==> src/rtl/multicycle_control_pkg.sv <==
`default_nettype none
// ============================================================================
// Module      : ctrl_pkg
// Description : Shared encodings for the multicycle MIPS-subset controller:
//               opcodes, R-type functs, ALU operations, mux selects and the
//               controller state enum.
// Revision    : 1.0 - initial release
// ============================================================================
package ctrl_pkg;

  // Instruction opcodes (instr[31:26])
  localparam logic [5:0] OP_RTYPE = 6'b000000;
  localparam logic [5:0] OP_LW    = 6'b100011;
  localparam logic [5:0] OP_SW    = 6'b101011;
  localparam logic [5:0] OP_BEQ   = 6'b000100;
  localparam logic [5:0] OP_BNE   = 6'b000101;
  localparam logic [5:0] OP_ADDI  = 6'b001000;
  localparam logic [5:0] OP_J     = 6'b000010;

  // R-type function codes (instr[5:0])
  localparam logic [5:0] FN_ADD = 6'b100000;
  localparam logic [5:0] FN_SUB = 6'b100010;
  localparam logic [5:0] FN_AND = 6'b100100;
  localparam logic [5:0] FN_OR  = 6'b100101;
  localparam logic [5:0] FN_SLT = 6'b101010;

  // ALU operation codes driven onto alu_control
  localparam logic [2:0] ALU_ADD = 3'b000;
  localparam logic [2:0] ALU_SUB = 3'b001;
  localparam logic [2:0] ALU_AND = 3'b010;
  localparam logic [2:0] ALU_OR  = 3'b011;
  localparam logic [2:0] ALU_EQ  = 3'b100;
  localparam logic [2:0] ALU_SLT = 3'b101;

  // FSM-to-decoder operation class
  localparam logic [1:0] ALUOP_ADD   = 2'b00;
  localparam logic [1:0] ALUOP_EQ    = 2'b01;
  localparam logic [1:0] ALUOP_FUNCT = 2'b10;

  // ALU B operand select
  localparam logic [1:0] SRCB_REG     = 2'b00;
  localparam logic [1:0] SRCB_FOUR    = 2'b01;
  localparam logic [1:0] SRCB_IMM     = 2'b10;
  localparam logic [1:0] SRCB_IMM_SH2 = 2'b11;

  // Next-PC select
  localparam logic [1:0] PCSRC_ALU    = 2'b00;
  localparam logic [1:0] PCSRC_ALUOUT = 2'b01;
  localparam logic [1:0] PCSRC_JUMP   = 2'b10;

  // Encoding the state register takes on reset (FETCH)
  localparam logic [3:0] STATE_RESET = 4'd0;

  typedef enum logic [3:0] {
    S_FETCH     = 4'd0,
    S_DECODE    = 4'd1,
    S_MEMADR    = 4'd2,
    S_MEMREAD   = 4'd3,
    S_MEMWB     = 4'd4,
    S_MEMWRITE  = 4'd5,
    S_EXECUTE   = 4'd6,
    S_ALUWB     = 4'd7,
    S_BRANCH    = 4'd8,
    S_ADDIEXEC  = 4'd9,
    S_ADDIWB    = 4'd10,
    S_JUMP      = 4'd11,
    S_BNEBRANCH = 4'd12
  } state_t;

endpackage
`default_nettype wire

==> src/rtl/multicycle_control_if.sv <==
`default_nettype none
// ============================================================================
// Module      : multicycle_control_if
// Description : Controller <-> datapath bundle: instruction fields and ALU
//               zero flag in, all strobes and mux selects out.
// Revision    : 1.0 - initial release
// ============================================================================
interface multicycle_control_if;
  logic [5:0] opcode;
  logic [5:0] funct;
  logic       zero;
  logic       pc_en;
  logic       iord;
  logic       mem_write;
  logic       ir_write;
  logic       reg_dst;
  logic       mem_to_reg;
  logic       reg_write;
  logic       alu_src_a;
  logic [1:0] alu_src_b;
  logic [1:0] pc_src;
  logic [2:0] alu_control;
  logic       illegal_op;

  // Controller side
  modport master (
    input  opcode, funct, zero,
    output pc_en, iord, mem_write, ir_write, reg_dst, mem_to_reg, reg_write,
           alu_src_a, alu_src_b, pc_src, alu_control, illegal_op
  );

  // Datapath side
  modport slave (
    output opcode, funct, zero,
    input  pc_en, iord, mem_write, ir_write, reg_dst, mem_to_reg, reg_write,
           alu_src_a, alu_src_b, pc_src, alu_control, illegal_op
  );
endinterface
`default_nettype wire

==> src/rtl/multicycle_control_alu_decoder.sv <==
`default_nettype none
// ============================================================================
// Module      : alu_decoder
// Description : Maps the FSM's ALU operation class plus the R-type funct
//               field onto an ALU control code; flags unsupported functs.
// Revision    : 1.0 - initial release
// ============================================================================
module alu_decoder
  import ctrl_pkg::*;
(
  input  logic [1:0] alu_op,
  input  logic [5:0] funct,
  output logic [2:0] alu_control,
  output logic       funct_illegal
);

  // Unknown functs fall back to add so the ALU still sees a defined code
  always_comb begin
    alu_control   = ALU_ADD;
    funct_illegal = 1'b0;
    case (alu_op)
      ALUOP_EQ:    alu_control = ALU_EQ;
      ALUOP_FUNCT: begin
        case (funct)
          FN_ADD:  alu_control = ALU_ADD;
          FN_SUB:  alu_control = ALU_SUB;
          FN_AND:  alu_control = ALU_AND;
          FN_OR:   alu_control = ALU_OR;
          FN_SLT:  alu_control = ALU_SLT;
          default: funct_illegal = 1'b1;
        endcase
      end
      default:     alu_control = ALU_ADD;
    endcase
  end

endmodule
`default_nettype wire

==> src/rtl/multicycle_control.sv <==
`default_nettype none
// ============================================================================
// Module      : multicycle_control
// Description : Multicycle main controller for the MIPS-subset datapath.
//               Moore-decoded strobes/selects per state; pc_en additionally
//               folds in the branch condition from the ALU zero flag.
//               Optional macro CTRL_BNE_EN adds bne (opcode 000101).
// Revision    : 1.0 - initial release
// ============================================================================
module multicycle_control
  import ctrl_pkg::*;
#(
  parameter logic [3:0] RESET_STATE = STATE_RESET
) (
  input  logic                 clk,
  input  logic                 rst_n,
  multicycle_control_if.master bus
);

  state_t     state_q, state_d;
  logic [1:0] alu_op;
  logic [2:0] dec_alu_control;
  logic       funct_illegal;

  logic       pc_write, branch, branch_ne;
  logic       iord, mem_write, ir_write, reg_dst, mem_to_reg, reg_write;
  logic       alu_src_a, illegal_op;
  logic [1:0] alu_src_b, pc_src;

  alu_decoder u_alu_decoder (
    .alu_op        (alu_op),
    .funct         (bus.funct),
    .alu_control   (dec_alu_control),
    .funct_illegal (funct_illegal)
  );

  // State register, reset straight back to FETCH
  always_ff @(posedge clk or negedge rst_n) begin
    if (!rst_n) state_q <= state_t'(RESET_STATE);
    else        state_q <= state_d;
  end

  // ALU operation class depends on state alone, keeping the decoder loop-free
  always_comb begin
    alu_op = ALUOP_ADD;
    case (state_q)
      S_EXECUTE:   alu_op = ALUOP_FUNCT;
      S_BRANCH:    alu_op = ALUOP_EQ;
      S_BNEBRANCH: alu_op = ALUOP_EQ;
      default:     alu_op = ALUOP_ADD;
    endcase
  end

  // Next-state and per-state output decode
  always_comb begin
    state_d    = S_FETCH;
    pc_write   = 1'b0;
    branch     = 1'b0;
    branch_ne  = 1'b0;
    iord       = 1'b0;
    mem_write  = 1'b0;
    ir_write   = 1'b0;
    reg_dst    = 1'b0;
    mem_to_reg = 1'b0;
    reg_write  = 1'b0;
    alu_src_a  = 1'b0;
    alu_src_b  = SRCB_REG;
    pc_src     = PCSRC_ALU;
    illegal_op = 1'b0;
    case (state_q)
      S_FETCH: begin
        ir_write  = 1'b1;
        alu_src_b = SRCB_FOUR;
        pc_write  = 1'b1;
        state_d   = S_DECODE;
      end
      S_DECODE: begin
        alu_src_b = SRCB_IMM_SH2;
        case (bus.opcode)
          OP_LW, OP_SW: state_d = S_MEMADR;
          OP_RTYPE:     state_d = S_EXECUTE;
          OP_BEQ:       state_d = S_BRANCH;
          OP_ADDI:      state_d = S_ADDIEXEC;
          OP_J:         state_d = S_JUMP;
`ifdef CTRL_BNE_EN
          OP_BNE:       state_d = S_BNEBRANCH;
`else
          OP_BNE:       illegal_op = 1'b1;
`endif
          default:      illegal_op = 1'b1;
        endcase
      end
      S_MEMADR: begin
        alu_src_a = 1'b1;
        alu_src_b = SRCB_IMM;
        state_d   = (bus.opcode == OP_LW) ? S_MEMREAD : S_MEMWRITE;
      end
      S_MEMREAD: begin
        iord    = 1'b1;
        state_d = S_MEMWB;
      end
      S_MEMWB: begin
        mem_to_reg = 1'b1;
        reg_write  = 1'b1;
      end
      S_MEMWRITE: begin
        iord      = 1'b1;
        mem_write = 1'b1;
      end
      S_EXECUTE: begin
        alu_src_a  = 1'b1;
        illegal_op = funct_illegal;
        state_d    = funct_illegal ? S_FETCH : S_ALUWB;
      end
      S_ALUWB: begin
        reg_dst   = 1'b1;
        reg_write = 1'b1;
      end
      S_BRANCH: begin
        alu_src_a = 1'b1;
        pc_src    = PCSRC_ALUOUT;
        branch    = 1'b1;
      end
`ifdef CTRL_BNE_EN
      S_BNEBRANCH: begin
        alu_src_a = 1'b1;
        pc_src    = PCSRC_ALUOUT;
        branch_ne = 1'b1;
      end
`endif
      S_ADDIEXEC: begin
        alu_src_a = 1'b1;
        alu_src_b = SRCB_IMM;
        state_d   = S_ADDIWB;
      end
      S_ADDIWB: reg_write = 1'b1;
      S_JUMP: begin
        pc_src   = PCSRC_JUMP;
        pc_write = 1'b1;
      end
      default: state_d = S_FETCH;
    endcase
  end

  // Outputs are forced low combinationally while rst_n is low so no strobe
  // can glitch between the reset assertion and the state register update
  always_comb begin
    bus.pc_en       = rst_n & (pc_write | (branch & bus.zero) | (branch_ne & ~bus.zero));
    bus.iord        = rst_n & iord;
    bus.mem_write   = rst_n & mem_write;
    bus.ir_write    = rst_n & ir_write;
    bus.reg_dst     = rst_n & reg_dst;
    bus.mem_to_reg  = rst_n & mem_to_reg;
    bus.reg_write   = rst_n & reg_write;
    bus.alu_src_a   = rst_n & alu_src_a;
    bus.alu_src_b   = rst_n ? alu_src_b : 2'b00;
    bus.pc_src      = rst_n ? pc_src : 2'b00;
    bus.alu_control = rst_n ? dec_alu_control : 3'b000;
    bus.illegal_op  = rst_n & illegal_op;
  end

endmodule
`default_nettype wire
==> src/flat_wrapper.sv <==
// flat-port wrapper written by rule: the top's interface ports become plain ports
module multicycle_control_flat import ctrl_pkg::*;
#(
  parameter logic [3:0] RESET_STATE = STATE_RESET
)
  (clk, rst_n, bus_opcode, bus_funct, bus_zero, bus_pc_en, bus_iord, bus_mem_write, bus_ir_write, bus_reg_dst, bus_mem_to_reg, bus_reg_write, bus_alu_src_a, bus_alu_src_b, bus_pc_src, bus_alu_control, bus_illegal_op);
  multicycle_control_if bus_i ();
  input  logic clk;
  input  logic rst_n;
  input wire logic [$bits(bus_i.opcode)-1:0] bus_opcode;
  input wire logic [$bits(bus_i.funct)-1:0] bus_funct;
  input wire logic [$bits(bus_i.zero)-1:0] bus_zero;
  output wire logic [$bits(bus_i.pc_en)-1:0] bus_pc_en;
  output wire logic [$bits(bus_i.iord)-1:0] bus_iord;
  output wire logic [$bits(bus_i.mem_write)-1:0] bus_mem_write;
  output wire logic [$bits(bus_i.ir_write)-1:0] bus_ir_write;
  output wire logic [$bits(bus_i.reg_dst)-1:0] bus_reg_dst;
  output wire logic [$bits(bus_i.mem_to_reg)-1:0] bus_mem_to_reg;
  output wire logic [$bits(bus_i.reg_write)-1:0] bus_reg_write;
  output wire logic [$bits(bus_i.alu_src_a)-1:0] bus_alu_src_a;
  output wire logic [$bits(bus_i.alu_src_b)-1:0] bus_alu_src_b;
  output wire logic [$bits(bus_i.pc_src)-1:0] bus_pc_src;
  output wire logic [$bits(bus_i.alu_control)-1:0] bus_alu_control;
  output wire logic [$bits(bus_i.illegal_op)-1:0] bus_illegal_op;
  assign bus_i.opcode = bus_opcode;
  assign bus_i.funct = bus_funct;
  assign bus_i.zero = bus_zero;
  assign bus_pc_en = bus_i.pc_en;
  assign bus_iord = bus_i.iord;
  assign bus_mem_write = bus_i.mem_write;
  assign bus_ir_write = bus_i.ir_write;
  assign bus_reg_dst = bus_i.reg_dst;
  assign bus_mem_to_reg = bus_i.mem_to_reg;
  assign bus_reg_write = bus_i.reg_write;
  assign bus_alu_src_a = bus_i.alu_src_a;
  assign bus_alu_src_b = bus_i.alu_src_b;
  assign bus_pc_src = bus_i.pc_src;
  assign bus_alu_control = bus_i.alu_control;
  assign bus_illegal_op = bus_i.illegal_op;
  multicycle_control #(.RESET_STATE(RESET_STATE)) u_core (.clk(clk), .rst_n(rst_n), .bus(bus_i));
endmodule
==> config.mk <==
export PLATFORM = ihp-sg13g2
export DESIGN_NAME = multicycle_control_flat
export DESIGN_NICKNAME = d
export VERILOG_FILES = /design/src/rtl/multicycle_control_pkg.sv /design/src/rtl/multicycle_control_if.sv /design/src/rtl/multicycle_control_alu_decoder.sv /design/src/rtl/multicycle_control.sv /design/src/flat_wrapper.sv
export SDC_FILE = /design/constraint.sdc
export NUM_CORES = 1
export LEC_CHECK = 0
export BUFFER_PORTS_ARGS = -buffer_cell sg13g2_buf_4
export CAP_MARGIN = 30
export CORE_AREA = 18 18 81 84
export DETAILED_ROUTE_END_ITERATION = 10
export DIE_AREA = 0 0 99 102
export MAX_ROUTING_LAYER = Metal4
export PLACE_DENSITY = 0.55
export SLEW_MARGIN = 25
export SYNTH_ARGS = -nofsm -noshare
export SYNTH_HDL_FRONTEND = slang
export SYNTH_SLANG_ARGS = --single-unit
export TNS_END_PERCENT = 20
==> constraint.sdc <==
create_clock -name clk -period 1.1 [get_ports clk]
set_input_delay 0 -clock clk [delete_from_list [all_inputs] [get_ports clk]]
set_output_delay 0 -clock clk [all_outputs]
set_load 0.02 [all_outputs]
# Word level (Yosys, flattened, before mapping)

Cells that the tools add are included.

Equality and inequality tests: 24
Multiplexer cells: 25
Bitwise gates (word level): 11
Reduce and logical (&&, ||, !) cells: 11

Operator list:

| cell                                                             | number |
|---|---|
| 6-bit == test (second input constant)                            | 7 |
| 4-bit case mux with 6 select lines                               | 1 |
| 4-bit == test (second input constant)                            | 5 |
| 4-bit case mux with 5 select lines                               | 1 |
| 4-bit by 3-bit == test with 1-bit output (second input constant) | 4 |
| 1-bit two-way mux                                                | 12 |
| 3-bit case mux with 4 select lines                               | 1 |
| 1-bit AND                                                        | 10 |
| 2-bit OR reduction                                               | 5 |
| 3-bit two-way mux                                                | 3 |
| 4-bit by 2-bit == test with 1-bit output (second input constant) | 2 |
| 2-bit case mux with 2 select lines                               | 2 |
| 6-bit by 2-bit == test with 1-bit output (second input constant) | 1 |
| 6-bit by 3-bit == test with 1-bit output (second input constant) | 1 |
| 6-bit by 4-bit == test with 1-bit output (second input constant) | 1 |
| 6-bit zero test                                                  | 1 |
| 2-bit case mux with 3 select lines                               | 1 |
| 3-bit case mux with 2 select lines                               | 1 |
| 6-bit OR reduction                                               | 1 |
| 5-bit OR reduction                                               | 1 |
| 4-bit by 1-bit == test with 1-bit output (second input constant) | 1 |
| 4-bit zero test                                                  | 1 |
| 2-bit two-way mux                                                | 2 |
| 4-bit OR reduction                                               | 1 |
| 5 further kinds                                                  | 5 |

Bits in registers: 4
Input bits: 15
Output and inout bits: 16
Word-level logic and storage cells: 72

# Longest topological paths before layout

Gate-level depths: netlist (run 1).

Depth in word-level cells: 7
Gate-level depth with buffers: 5

# By module

From an unflattened synthesis (run 1), not the netlist that was laid out.

Cells, all modules: 100
Area, all modules: 1184.8 um^2

Modules (own cells, without submodules):

| module             | times used | cells each | area an instance (um^2) | sequential area each (um^2) |
|---|---|---|---|---|
| multicycle_control | 1          | 83         | 1021.5                  | 196.0 |
| alu_decoder        | 1          | 17         | 163.3                   | 0.0 |

# Least setup slack after synthesis (run 1)

Ideal clock, no wire load.

Path kind: reg-to-output
Start: reg u_core.state_q[2]
End: out bus_alu_control[0]
Data arrival time: 0.788 ns
Required time: 1.100 ns
Slack: 0.312 ns
Stages on the path, launching flop included: 5
Cells stage by stage: dfrbpq_1 -> nor2b_2 -> and2_2 -> nand3_1 -> nor2_1

Word-level cells in the longest chain between the ends: 6

Ends and longest elaborated chain:

| what                                                                      | RTL line                             | RTL |
|---|---|---|
| start: declaration                                                        | multicycle_control.sv:20             | `state_t state_q, state_d;` |
| start signal: assignment                                                  | multicycle_control.sv:39             | `if (!rst_n) state_q <= state_t'(RESET_STATE);` |
| start signal: assignment                                                  | multicycle_control.sv:40             | `else state_q <= state_d;` |
| 4-bit == test                                                             | multicycle_control.sv:46             | `case (state_q)` |
| 2-bit OR reduction (no line)                                              | n/a                                  |  |
| 2-bit case mux with 2 select lines *                                      | multicycle_control.sv:46             |  |
| 2-bit == test or 2-bit by 1-bit == test with 1-bit output (tied branches) | multicycle_control_alu_decoder.sv:21 | `case (alu_op)` |
| 3-bit case mux with 2 select lines *                                      | multicycle_control_alu_decoder.sv:21 |  |
| 3-bit two-way mux *                                                       | multicycle_control.sv:158            | `bus.alu_control = rst_n ? dec_alu_control : 3'b000;` |
| end: declaration                                                          | flat_wrapper.sv:23                   | `output wire logic [$bits(bus_i.alu_control)-1:0] bus_alu_control;` |

Mark *: on every way between the ends. The rest lies on a longest branch, timed or not.

# Worst setup path in the final report (run 1)

Start: reg u_core.state_q[1]
End: out bus_alu_control[1]

Same word-level chain as after synthesis.

==> results.json, run 1 <==
{
  "drv_fanout": 0,
  "fin_crit_sh_pct": 92.17,
  "drtIter0Drc": 75,
  "grt_pass1_vias": 786,
  "finalHoldViolCount": 0,
  "cts.sinks": 4,
  "critPathLaunch": "u_core.state_q[1]",
  "ant_nets": 0,
  "globalRouteOverflowTotal": 0,
  "placement_rows": 17,
  "largest_register_ffs": 4,
  "synth.area.top_cells": "dfrbpq_1 (19%), nor2_1 (8.6%), and4_1 (7.2%)",
  "route.vias.total": 705,
  "peakVddDrop_v": 0.006092,
  "hold_buffers": 0,
  "power.density_mw_per_mm2": 529.7,
  "dpl_worst_slack_ns": 0.1957,
  "synth_top_area_cell": "dfrbpq_1",
  "start_util_pct": 25.16,
  "grt_use_total_pct": 5.385,
  "io_pins": 31,
  "syn-cell-area_mm2": 0.001009,
  "yosys_warnings": 1,
  "drc_errors": 0,
  "place_congestion": 0.6367,
  "arrival_ns": 1.01,
  "yosys-top-cells-count": "nor2_1 (12), nor3_1 (6), o21ai_1 (6)",
  "ff2ff_path_depth": 4,
  "antenna_found_initial": 0,
  "worst_slack_ns": 0.08612,
  "ys_ff_latch": 4,
  "top_register": "u_core.state_q",
  "critPathCaptureType": "output pin",
  "max-cap-violations": 0,
  "n_antenna_cell": 0,
  "outcome": "completed",
  "period_needed_ns": 1.014,
  "core_region_area_mm2": 0.004010,
  "synthFlopType": "dfrbpq_1",
  "synthMostInstantiatedCell": "nor2_1",
  "syn_to_final_growth_pct": 47.30,
  "drive_gt1_share_pct": 31.71,
  "die_w_um": 99,
  "route.metal4.wl_um": 0,
  "finalMaxSlewViolations": 0,
  "final_area_mm2": 0.001486,
  "synth_fp_nets": 103,
  "r2r-start": "u_core.state_q[1]",
  "nets": 140,
  "worst_skew_pair.late_latency_ns": 0.14,
  "grt_max_degree": 9,
  "r2r_end": "u_core.state_q[1]",
  "numCtsBuffers": 3,
  "post-route-util_pct": 37.06,
  "slowest_stage": "dfrbpq_1",
  "dieArea_mm2": 0.01010,
  "hp-class": "input port to asynchronous set/reset pin",
  "cp_top_family": "simple AND/OR/NAND/NOR gates",
  "yosysTopAreaCellShare_pct": 19.43,
  "setup_viol": 0,
  "path_class": "flip-flop to output pin",
  "r2r_slack_ns": 0.22,
  "via_per_inst": 5.732,
  "path_buf_inv": 1,
  "grt_pass1_wl_um": 4377,
  "p_leak_nw": 163.6,
  "wl_um": 2770,
  "yosysSeqAreaShare_pct": 19.43,
  "cp_slowest_stage_delay_ns": 0.24,
  "cts_tree": "done",
  "metal2Wirelength_um": 1285,
  "cts_buffer_depth": 2,
  "die_y_um": 102,
  "cp.depth": 5,
  "path_cells": "nor2b_2 > and2_2 > nand3_1 > nor2b_1 > buf_4",
  "worstMarginPinSlew_ns": 0.1614,
  "slew_headroom_pct": 93.56,
  "first_pass_iters": 4,
  "startpoint_type": "flip-flop",
  "path_clk_slew_ns": 0.03,
  "crit_required_ns": 1.10,
  "tapCellCount": 0,
  "dpl_cell_area_mm2": 0.001448,
  "h-tree-depth": 1,
  "crit_path_max_fanout": 6,
  "port-buffer-count": 30,
  "wl_per_cell_um": 22.52,
  "ys_types": 27,
  "finalClockSkew_ns": 0.0006642,
  "top_regs": "u_core.state_q x4",
  "root_buffer": "buf_2",
  "dr_wl_metal3_um": 1485,
  "max_freq_mhz": 986.3,
  "dp_hpwl_um": 2252,
  "syn_area_per_cell_um2": 11.46,
  "syn_inst": 88
}
==> repair_timing <==
action | 4_1_cts | 5_1_grt
setup buffers | 0 | 1
setup endpoints to repair | 0 | 5
hold endpoints to repair | 0 | 0
gates resized for setup | 0 | 2
==> worst max path at each step <==
stage                         endpoint  slack, ns
finish              bus_alu_control[1]       0.09
floorplan           bus_alu_control[0]       0.31
detailed placement  bus_alu_control[1]       0.20
global route            bus_illegal_op     -0.007
CTS                 bus_alu_control[1]       0.04
global placement    bus_alu_control[0]       0.22
==> cell usage in the layout, fill, tap and decap left out, types with 5 or more instances in the layout <==
cell type and n:
a21oi_1 5, a22oi_1 5, and4_1 5, buf_4 30, inv_1 5, nor2_1 12, nor3_1 6, o21ai_1 6
==> cell families after synthesis <==
| logic type | count (synthesis) | share of synthesized area [%] |
|---|---|---|
| simple gates | 56 | 54.15 |
| compound gates | 17 | 16.53 |
| buf+inv | 8 | 5.217 |
| flops | 4 | 19.43 |
| xor+xnor | 2 | 2.878 |
| mux | 1 | 1.799 |
==> power by group <==
part,internal [mW],switching (mW)
clock network,0.0531,0.0350
registers,0.244,0.0403
logic,0.200,0.215
==> per-layer routing <==
metal / up-vias / share of wire [%] / GRT usage [%]
Metal5: - / 0 / -
Metal4: 0 / 0 / 0
Metal3: 0 / 54 / 7.395
Metal2: 318 / 46 / 8.228
Metal1: 387 / - / -
==> final cells by class <==
cell class	instances	area (um^2)
multi-input cells	76	762.0
fillers	281	2524
repair buffers	35	473.6
flip-flops and latches	4	196.0
inverters	5	27.22
clock buffers	3	27.22
==> metrics by stage <==
stage	TNS (ns)	hold WS (ns)	power, mW	instances
after floorplan	0	0.09701	0.5191	88
after global placement	0	0.1989	0.6939	119
after detailed placement	0	0.1990	0.6928	119
after CTS	0	0.05596	0.7852	122
after global routing	-0.01154	0.04632	0.8464	123
final	0	0.06014	0.7871	123
Power figures use the tool's default switching activity.
==> inputs of run 2 (changes only) <==
--- a/config.mk
+++ b/config.mk
@@ -5,13 +5,14 @@
 export SDC_FILE = /design/constraint.sdc
 export NUM_CORES = 1
 export LEC_CHECK = 0
+export ABC_AREA = 0
 export BUFFER_PORTS_ARGS = -buffer_cell sg13g2_buf_4
 export CAP_MARGIN = 30
 export CORE_AREA = 18 18 81 84
 export DETAILED_ROUTE_END_ITERATION = 10
 export DIE_AREA = 0 0 99 102
 export MAX_ROUTING_LAYER = Metal4
-export PLACE_DENSITY = 0.55
+export PLACE_DENSITY_LB_ADDON = 0.12
 export SLEW_MARGIN = 25
 export SYNTH_ARGS = -nofsm -noshare
 export SYNTH_HDL_FRONTEND = slang
==> run 2 against run 1 <==
Register-to-register slack improved by 0.07 ns; core utilization is 0.81 points higher; worst setup slack gained 0.016 ns; sequential power hardly changed; first-iteration DRC count decreased by 15%; non-clock buffer count is 4 higher; maximum frequency up 1.6%; sequential share of layout area is essentially flat; clock power increased by 2%; highest routed layer is now Metal4.
==> results.json, run 2 (synthesis gave the netlist of run 1 again) <==
{
  "crit_path_max_fanout": 7,
  "grt_pass1_wl_um": 4708,
  "dpl_worst_slack_ns": 0.1787,
  "path_class": "flip-flop to output pin",
  "drc_errors": 0,
  "r2r_slack_ns": 0.29,
  "ff2ff_path_depth": 4,
  "die_y_um": 102,
  "nets": 144,
  "r2r-start": "u_core.state_q[3]",
  "core_region_area_mm2": 0.004010,
  "placement_rows": 17,
  "power.density_mw_per_mm2": 522.9,
  "cp_top_family": "simple AND/OR/NAND/NOR gates",
  "worst_slack_ns": 0.1024,
  "route.vias.total": 723,
  "die_w_um": 99,
  "p_leak_nw": 161.9,
  "wl_um": 2868,
  "drtIter0Drc": 64,
  "critPathCaptureType": "output pin",
  "wl_per_cell_um": 22.58,
  "grt_pass1_vias": 785,
  "outcome": "completed",
  "dp_hpwl_um": 2361,
  "fin_setup_tns_ns": 0,
  "numCtsBuffers": 3,
  "cts.sinks": 4,
  "period_needed_ns": 0.9976,
  "max-cap-violations": 0,
  "cp.depth": 4,
  "final_area_mm2": 0.001519,
  "port-buffer-count": 30,
  "hold_buffers": 0,
  "cts_tree": "done",
  "crit_required_ns": 1.10,
  "grt_max_degree": 9,
  "root_buffer": "buf_2",
  "top_register": "u_core.state_q",
  "rsz0062_at_grt": "yes",
  "p_total_mw": 0.7941,
  "via_per_inst": 5.693,
  "place_congestion": 0.6099,
  "path_cells": "or2_2 > nor4_1 > a21o_1 > buf_4",
  "startpoint_type": "flip-flop",
  "finalHoldViolCount": 0,
  "min_path_cells": 3,
  "path_clk_slew_ns": 0.03,
  "dpl_cell_area_mm2": 0.001441,
  "start_util_pct": 25.16,
  "tapCellCount": 0,
  "top_regs": "u_core.state_q x4",
  "setup_viol": 0,
  "first_pass_iters": 3,
  "worstMarginPinSlew_ns": 0.1835,
  "max_freq_mhz": 1002,
  "ant_nets": 0,
  "hp-class": "input port to flip-flop",
  "path_buf_inv": 1,
  "io_pins": 31,
  "grt_use_total_pct": 5.788,
  "layout_commonest_cell": "buf_4",
  "critPathLaunch": "u_core.state_q[3]",
  "mostFrequentLayoutCells": "buf_4 (30), nor2_1 (12), buf_1 (8), nor3_1 (6), o21ai_1 (6)",
  "antenna_found_initial": 0,
  "arrival_ns": 1.00,
  "syn_to_final_growth_pct": 50.54,
  "timing.hold.ws_ns": 0.1301,
  "n_antenna_cell": 0,
  "cts_buffer_depth": 2,
  "slowest_stage": "dfrbpq_1",
  "worst_skew_pair.late_latency_ns": 0.14,
  "finalClockSkew_ns": 0.002754,
  "cp_slowest_stage_delay_ns": 0.25,
  "peakVddDrop_v": 0.002815,
  "critPathCapture": "bus_illegal_op",
  "dieArea_mm2": 0.01010,
  "largest_register_ffs": 4,
  "drv_fanout": 0,
  "drive_gt1_share_pct": 32.28,
  "globalRouteOverflowTotal": 0,
  "h-tree-depth": 1,
  "fin_crit_sh_pct": 90.70,
  "slew_headroom_pct": 92.68,
  "finalMaxSlewViolations": 0,
  "r2r_end": "u_core.state_q[1]"
}
-- run 2: layer usage --
layer   part of all wire, %  wire length (um)  GRT usage (%)
Metal2                   55              1568          10.53
Metal3                   45              1294          6.615
Metal4                 0.14                 4              0
Metal5                    0                 0              -
-- run 2: cell type report --
| type | instances | area [um^2] |
|---|---|---|
| fillers | 288 | 2491 |
| flip-flops and latches | 4 | 199.6 |
| repair buffers | 39 | 502.6 |
| inverters | 5 | 27.22 |
| multi-input cells | 76 | 762.0 |
| clock buffers | 3 | 27.22 |
-- run 2: timing repair --
item,in CTS,in global routing
setup buffers,0,6
resized for setup,0,4
endpoints found under the setup margin,0,5
-- run 2: worst min path at each step --
stage / endpoint / slack [ns] / startpoint
after floorplan: u_core.state_q[0] / 0.1 / rst_n
after global routing: u_core.state_q[3] / 0.14 / bus_opcode[4]
after global placement: bus_mem_write / 0.24 / rst_n
after CTS: u_core.state_q[3] / 0.13 / bus_opcode[4]
after detailed placement: bus_mem_write / 0.24 / rst_n
final: u_core.state_q[3] / 0.13 / bus_opcode[4]
-- run 2: worst min-delay path, stage by stage --
cell and delay, ns:
buf_4 0.07, or3_1 0.10, a21oi_1 0.06
-- run 2: stage by stage --
step	std cells	util, %
5_1_grt	127	37.87
2_1_floorplan	88	-
4_1_cts	121	36.61
6_report	127	37.87
3_3_place_gp	118	35.93
3_5_place_dp	118	35.93
-- run 2: report_power, final --
group | internal (mW) | switching [mW]
sequential | 0.246 | 0.0366
clock | 0.0532 | 0.0369
combinational | 0.202 | 0.220
total | 0.501 | 0.293
==> inputs of run 3 (changes only) <==
--- a/config.mk
+++ b/config.mk
@@ -16,5 +16,6 @@
 export SLEW_MARGIN = 25
 export SYNTH_ARGS = -nofsm -noshare
 export SYNTH_HDL_FRONTEND = slang
+export SYNTH_HIERARCHICAL = 1
 export SYNTH_SLANG_ARGS = --single-unit
 export TNS_END_PERCENT = 20
==> run 3 against run 2 <==
The flow now finishes with violations (setup timing); synthesized area up 17%; final area up 14%; final cell count up 15%; sequential power down 4%; clock skew up 0.0037 ns; clock power up 14%; synthesized cell count up 14%; critical path depth up 5; power up 8.9%; non-clock buffer count up 8; die area unchanged; maximum frequency down 9.5%; critical endpoint is now bus_alu_control[2]; largest power group unchanged.
==> results.json, run 3 <==
{
  "violations": "setup timing",
  "drtIter0Drc": 30,
  "antenna_found_initial": 0,
  "power.density_mw_per_mm2": 499.5,
  "nFillCells": 279,
  "top_regs": "u_core/state_q x4",
  "slowest_stage": "dfrbpq_2",
  "globalRouteOverflowTotal": 0,
  "cts.sinks": 4,
  "dieArea_mm2": 0.01010,
  "io_pins": 31,
  "critPathCapture": "bus_alu_control[2]",
  "die_y_um": 102,
  "finalHoldViolCount": 0,
  "timing.hold.ws_ns": 0.06286,
  "finalMaxSlewViolations": 0,
  "layout_commonest_cell": "buf_4",
  "cts_tree": "done",
  "path_class": "flip-flop to output pin",
  "top_register": "u_core/state_q",
  "h-tree-depth": 1,
  "synth.area.top_cells": "dfrbpq_1 (17%), buf_8 (8.0%), nand2b_1 (7.7%)",
  "r2r_slack_ns": 0.05,
  "slew_headroom_pct": 93.49,
  "largest_register_ffs": 4,
  "hold_buffers": 0,
  "mostFrequentLayoutCells": "buf_4 (28), buf_1 (12), nor2_1 (10), nand3_1 (10)",
  "ff2ff_path_depth": 9,
  "yosysSeqAreaShare_pct": 16.54,
  "core_region_area_mm2": 0.004010,
  "synthFlopType": "dfrbpq_1",
  "metal2Wirelength_um": 1577,
  "drc_errors": 0,
  "n_antenna_cell": 0,
  "path_clk_slew_ns": 0.04,
  "syn_to_final_growth_pct": 46.10,
  "numCtsBuffers": 3,
  "worstMarginPinSlew_ns": 0.1632,
  "peakVddDrop_v": 0.004629,
  "outcome": "finished, violations left",
  "ys_types": 30,
  "finalClockSkew_ns": 0.006447,
  "grt_use_total_pct": 5.860,
  "via_per_inst": 5.493,
  "grt_pass1_wl_um": 4881,
  "start_util_pct": 29.55,
  "place_congestion": 0.6167,
  "path_cells": "nand2b_1 > nand2b_2 > inv_2 > nor2b_2 > buf_2 > nand2_2 > o21ai_1 > and2_1 > buf_8",
  "tapCellCount": 0,
  "dp_hpwl_um": 2459,
  "yosysTopAreaCellShare_pct": 16.54,
  "max-cap-violations": 0,
  "r2r_end": "u_core/state_q[2]",
  "yosys_warnings": 5,
  "route.vias.total": 802,
  "arrival_ns": 1.10,
  "ant_nets": 0,
  "cts_buffer_depth": 2,
  "crit_required_ns": 1.10,
  "die_w_um": 99,
  "rsz0062_at_grt": "yes",
  "setup_viol": 1,
  "route.metal4.wl_um": 4,
  "grt_pass1_vias": 877,
  "synth_fp_nets": 115,
  "ys_ff_latch": 4,
  "synth_top_area_cell": "dfrbpq_1",
  "syn_inst": 100,
  "root_buffer": "buf_2",
  "first_pass_iters": 5,
  "startpoint_type": "flip-flop",
  "p_leak_nw": 149.9,
  "wl_per_cell_um": 20.34,
  "fin_crit_sh_pct": 100.2,
  "critPathLaunch": "u_core/state_q[3]",
  "drv_fanout": 0,
  "grt_max_degree": 9,
  "placement_rows": 17,
  "syn_area_per_cell_um2": 11.85,
  "period_needed_ns": 1.103,
  "syn-cell-area_mm2": 0.001185,
  "worst_slack_ns": -0.002622,
  "synthMostInstantiatedCell": "nor2_1",
  "critPathCaptureType": "output pin",
  "nets": 162,
  "wl_um": 2969,
  "yosys-top-cells-count": "nor2_1 (11), nand2b_1 (10), nand3_1 (10)",
  "port-buffer-count": 30,
  "drive_gt1_share_pct": 41.10,
  "max_freq_mhz": 906.9,
  "hp-class": "input port to asynchronous set/reset pin",
  "dpl_worst_slack_ns": 0.02006,
  "worst_skew_pair.late_latency_ns": 0.14,
  "dr_wl_metal3_um": 1388,
  "crit_path_max_fanout": 2,
  "cp_slowest_stage_delay_ns": 0.18,
  "r2r-start": "u_core/state_q[3]"
}
-- run 3: through the flow --
step | total power [mW] | instance area [um^2] | setup TNS [ns] | std cells | util, %
after detailed placement | 0.7500 | 1611 | 0 | 137 | 40.18
final | 0.8646 | 1731 | -0.002622 | 146 | 43.17
after CTS | 0.8668 | 1724 | -0.02954 | 147 | 42.99
after floorplan | 0.6135 | 1194 | -0.0007299 | 100 | -
after global placement | 0.7534 | 1611 | 0 | 137 | 40.18
after global routing | 0.9248 | 1731 | -0.3561 | 146 | 43.17
-- run 3: metal layers --
metal	GRT usage, %	vias up	share of wire (%)
Metal1	-	436	-
Metal3	6.949	4	47
Metal4	0	0	0.13
Metal2	10.34	362	53
Metal5	-	-	0
-- run 3: logic make-up (layout without fill, tap and decap cells) --
group / count (synthesis) / in the layout / synth area share [%]
and+or+nand+nor: 67 / 67 / 53.60
muxes: 2 / 2 / 3.216
buffers and inverters: 11 / 57 / 12.40
xor gates and xnor gates: 2 / 2 / 2.450
AOI/OAI and AO/OA: 14 / 14 / 11.79
DFF: 4 / 4 / 16.54
-- run 3: layout make-up --
class                           instances  area (um^2)  area share (%)
Clock buffer                            4        34.47           1.992
Multi-Input combinational cell         85        867.3           50.10
Timing Repair Buffer                   47        587.9           33.96
Inverter                                6        39.92           2.306
Sequential cell                         4        201.4           11.64
-- run 3: worst min-delay path by stage --
stage | start | endpoint | slack, ns | depth (start not counted)
2_1_floorplan | rst_n | u_core/state_q[0] | 0.1 | 0
3_3_place_gp | rst_n | u_core/state_q[3] | 0.21 | 1
3_5_place_dp | rst_n | u_core/state_q[3] | 0.21 | 1
4_1_cts | rst_n | u_core/state_q[2] | 0.06 | 1
5_1_grt | rst_n | u_core/state_q[2] | 0.06 | 1
6_report | rst_n | u_core/state_q[2] | 0.06 | 1
-- run 3: worst max-delay path, delay by kind of cell, from the launching register on --
family	cells	cell delay, ns
flops	1	0.18
buf+inv	3	0.21
compound gates	1	0.09
simple gates	5	0.49
-- run 3: power breakdown --
| group | switching [mW] | internal [mW] |
|---|---|---|
| clock network | 0.0399 | 0.0634 |
| logic | 0.252 | 0.237 |
| registers | 0.0238 | 0.249 |
| total | 0.316 | 0.549 |
-- run 3: repair_timing --
action | CTS | global route
endpoints found under the setup margin | 6 | 9
cloned | 0 | 0
resized for setup | 6 | 6
setup buffers | 6 | 0
pin swaps | 3 | 2
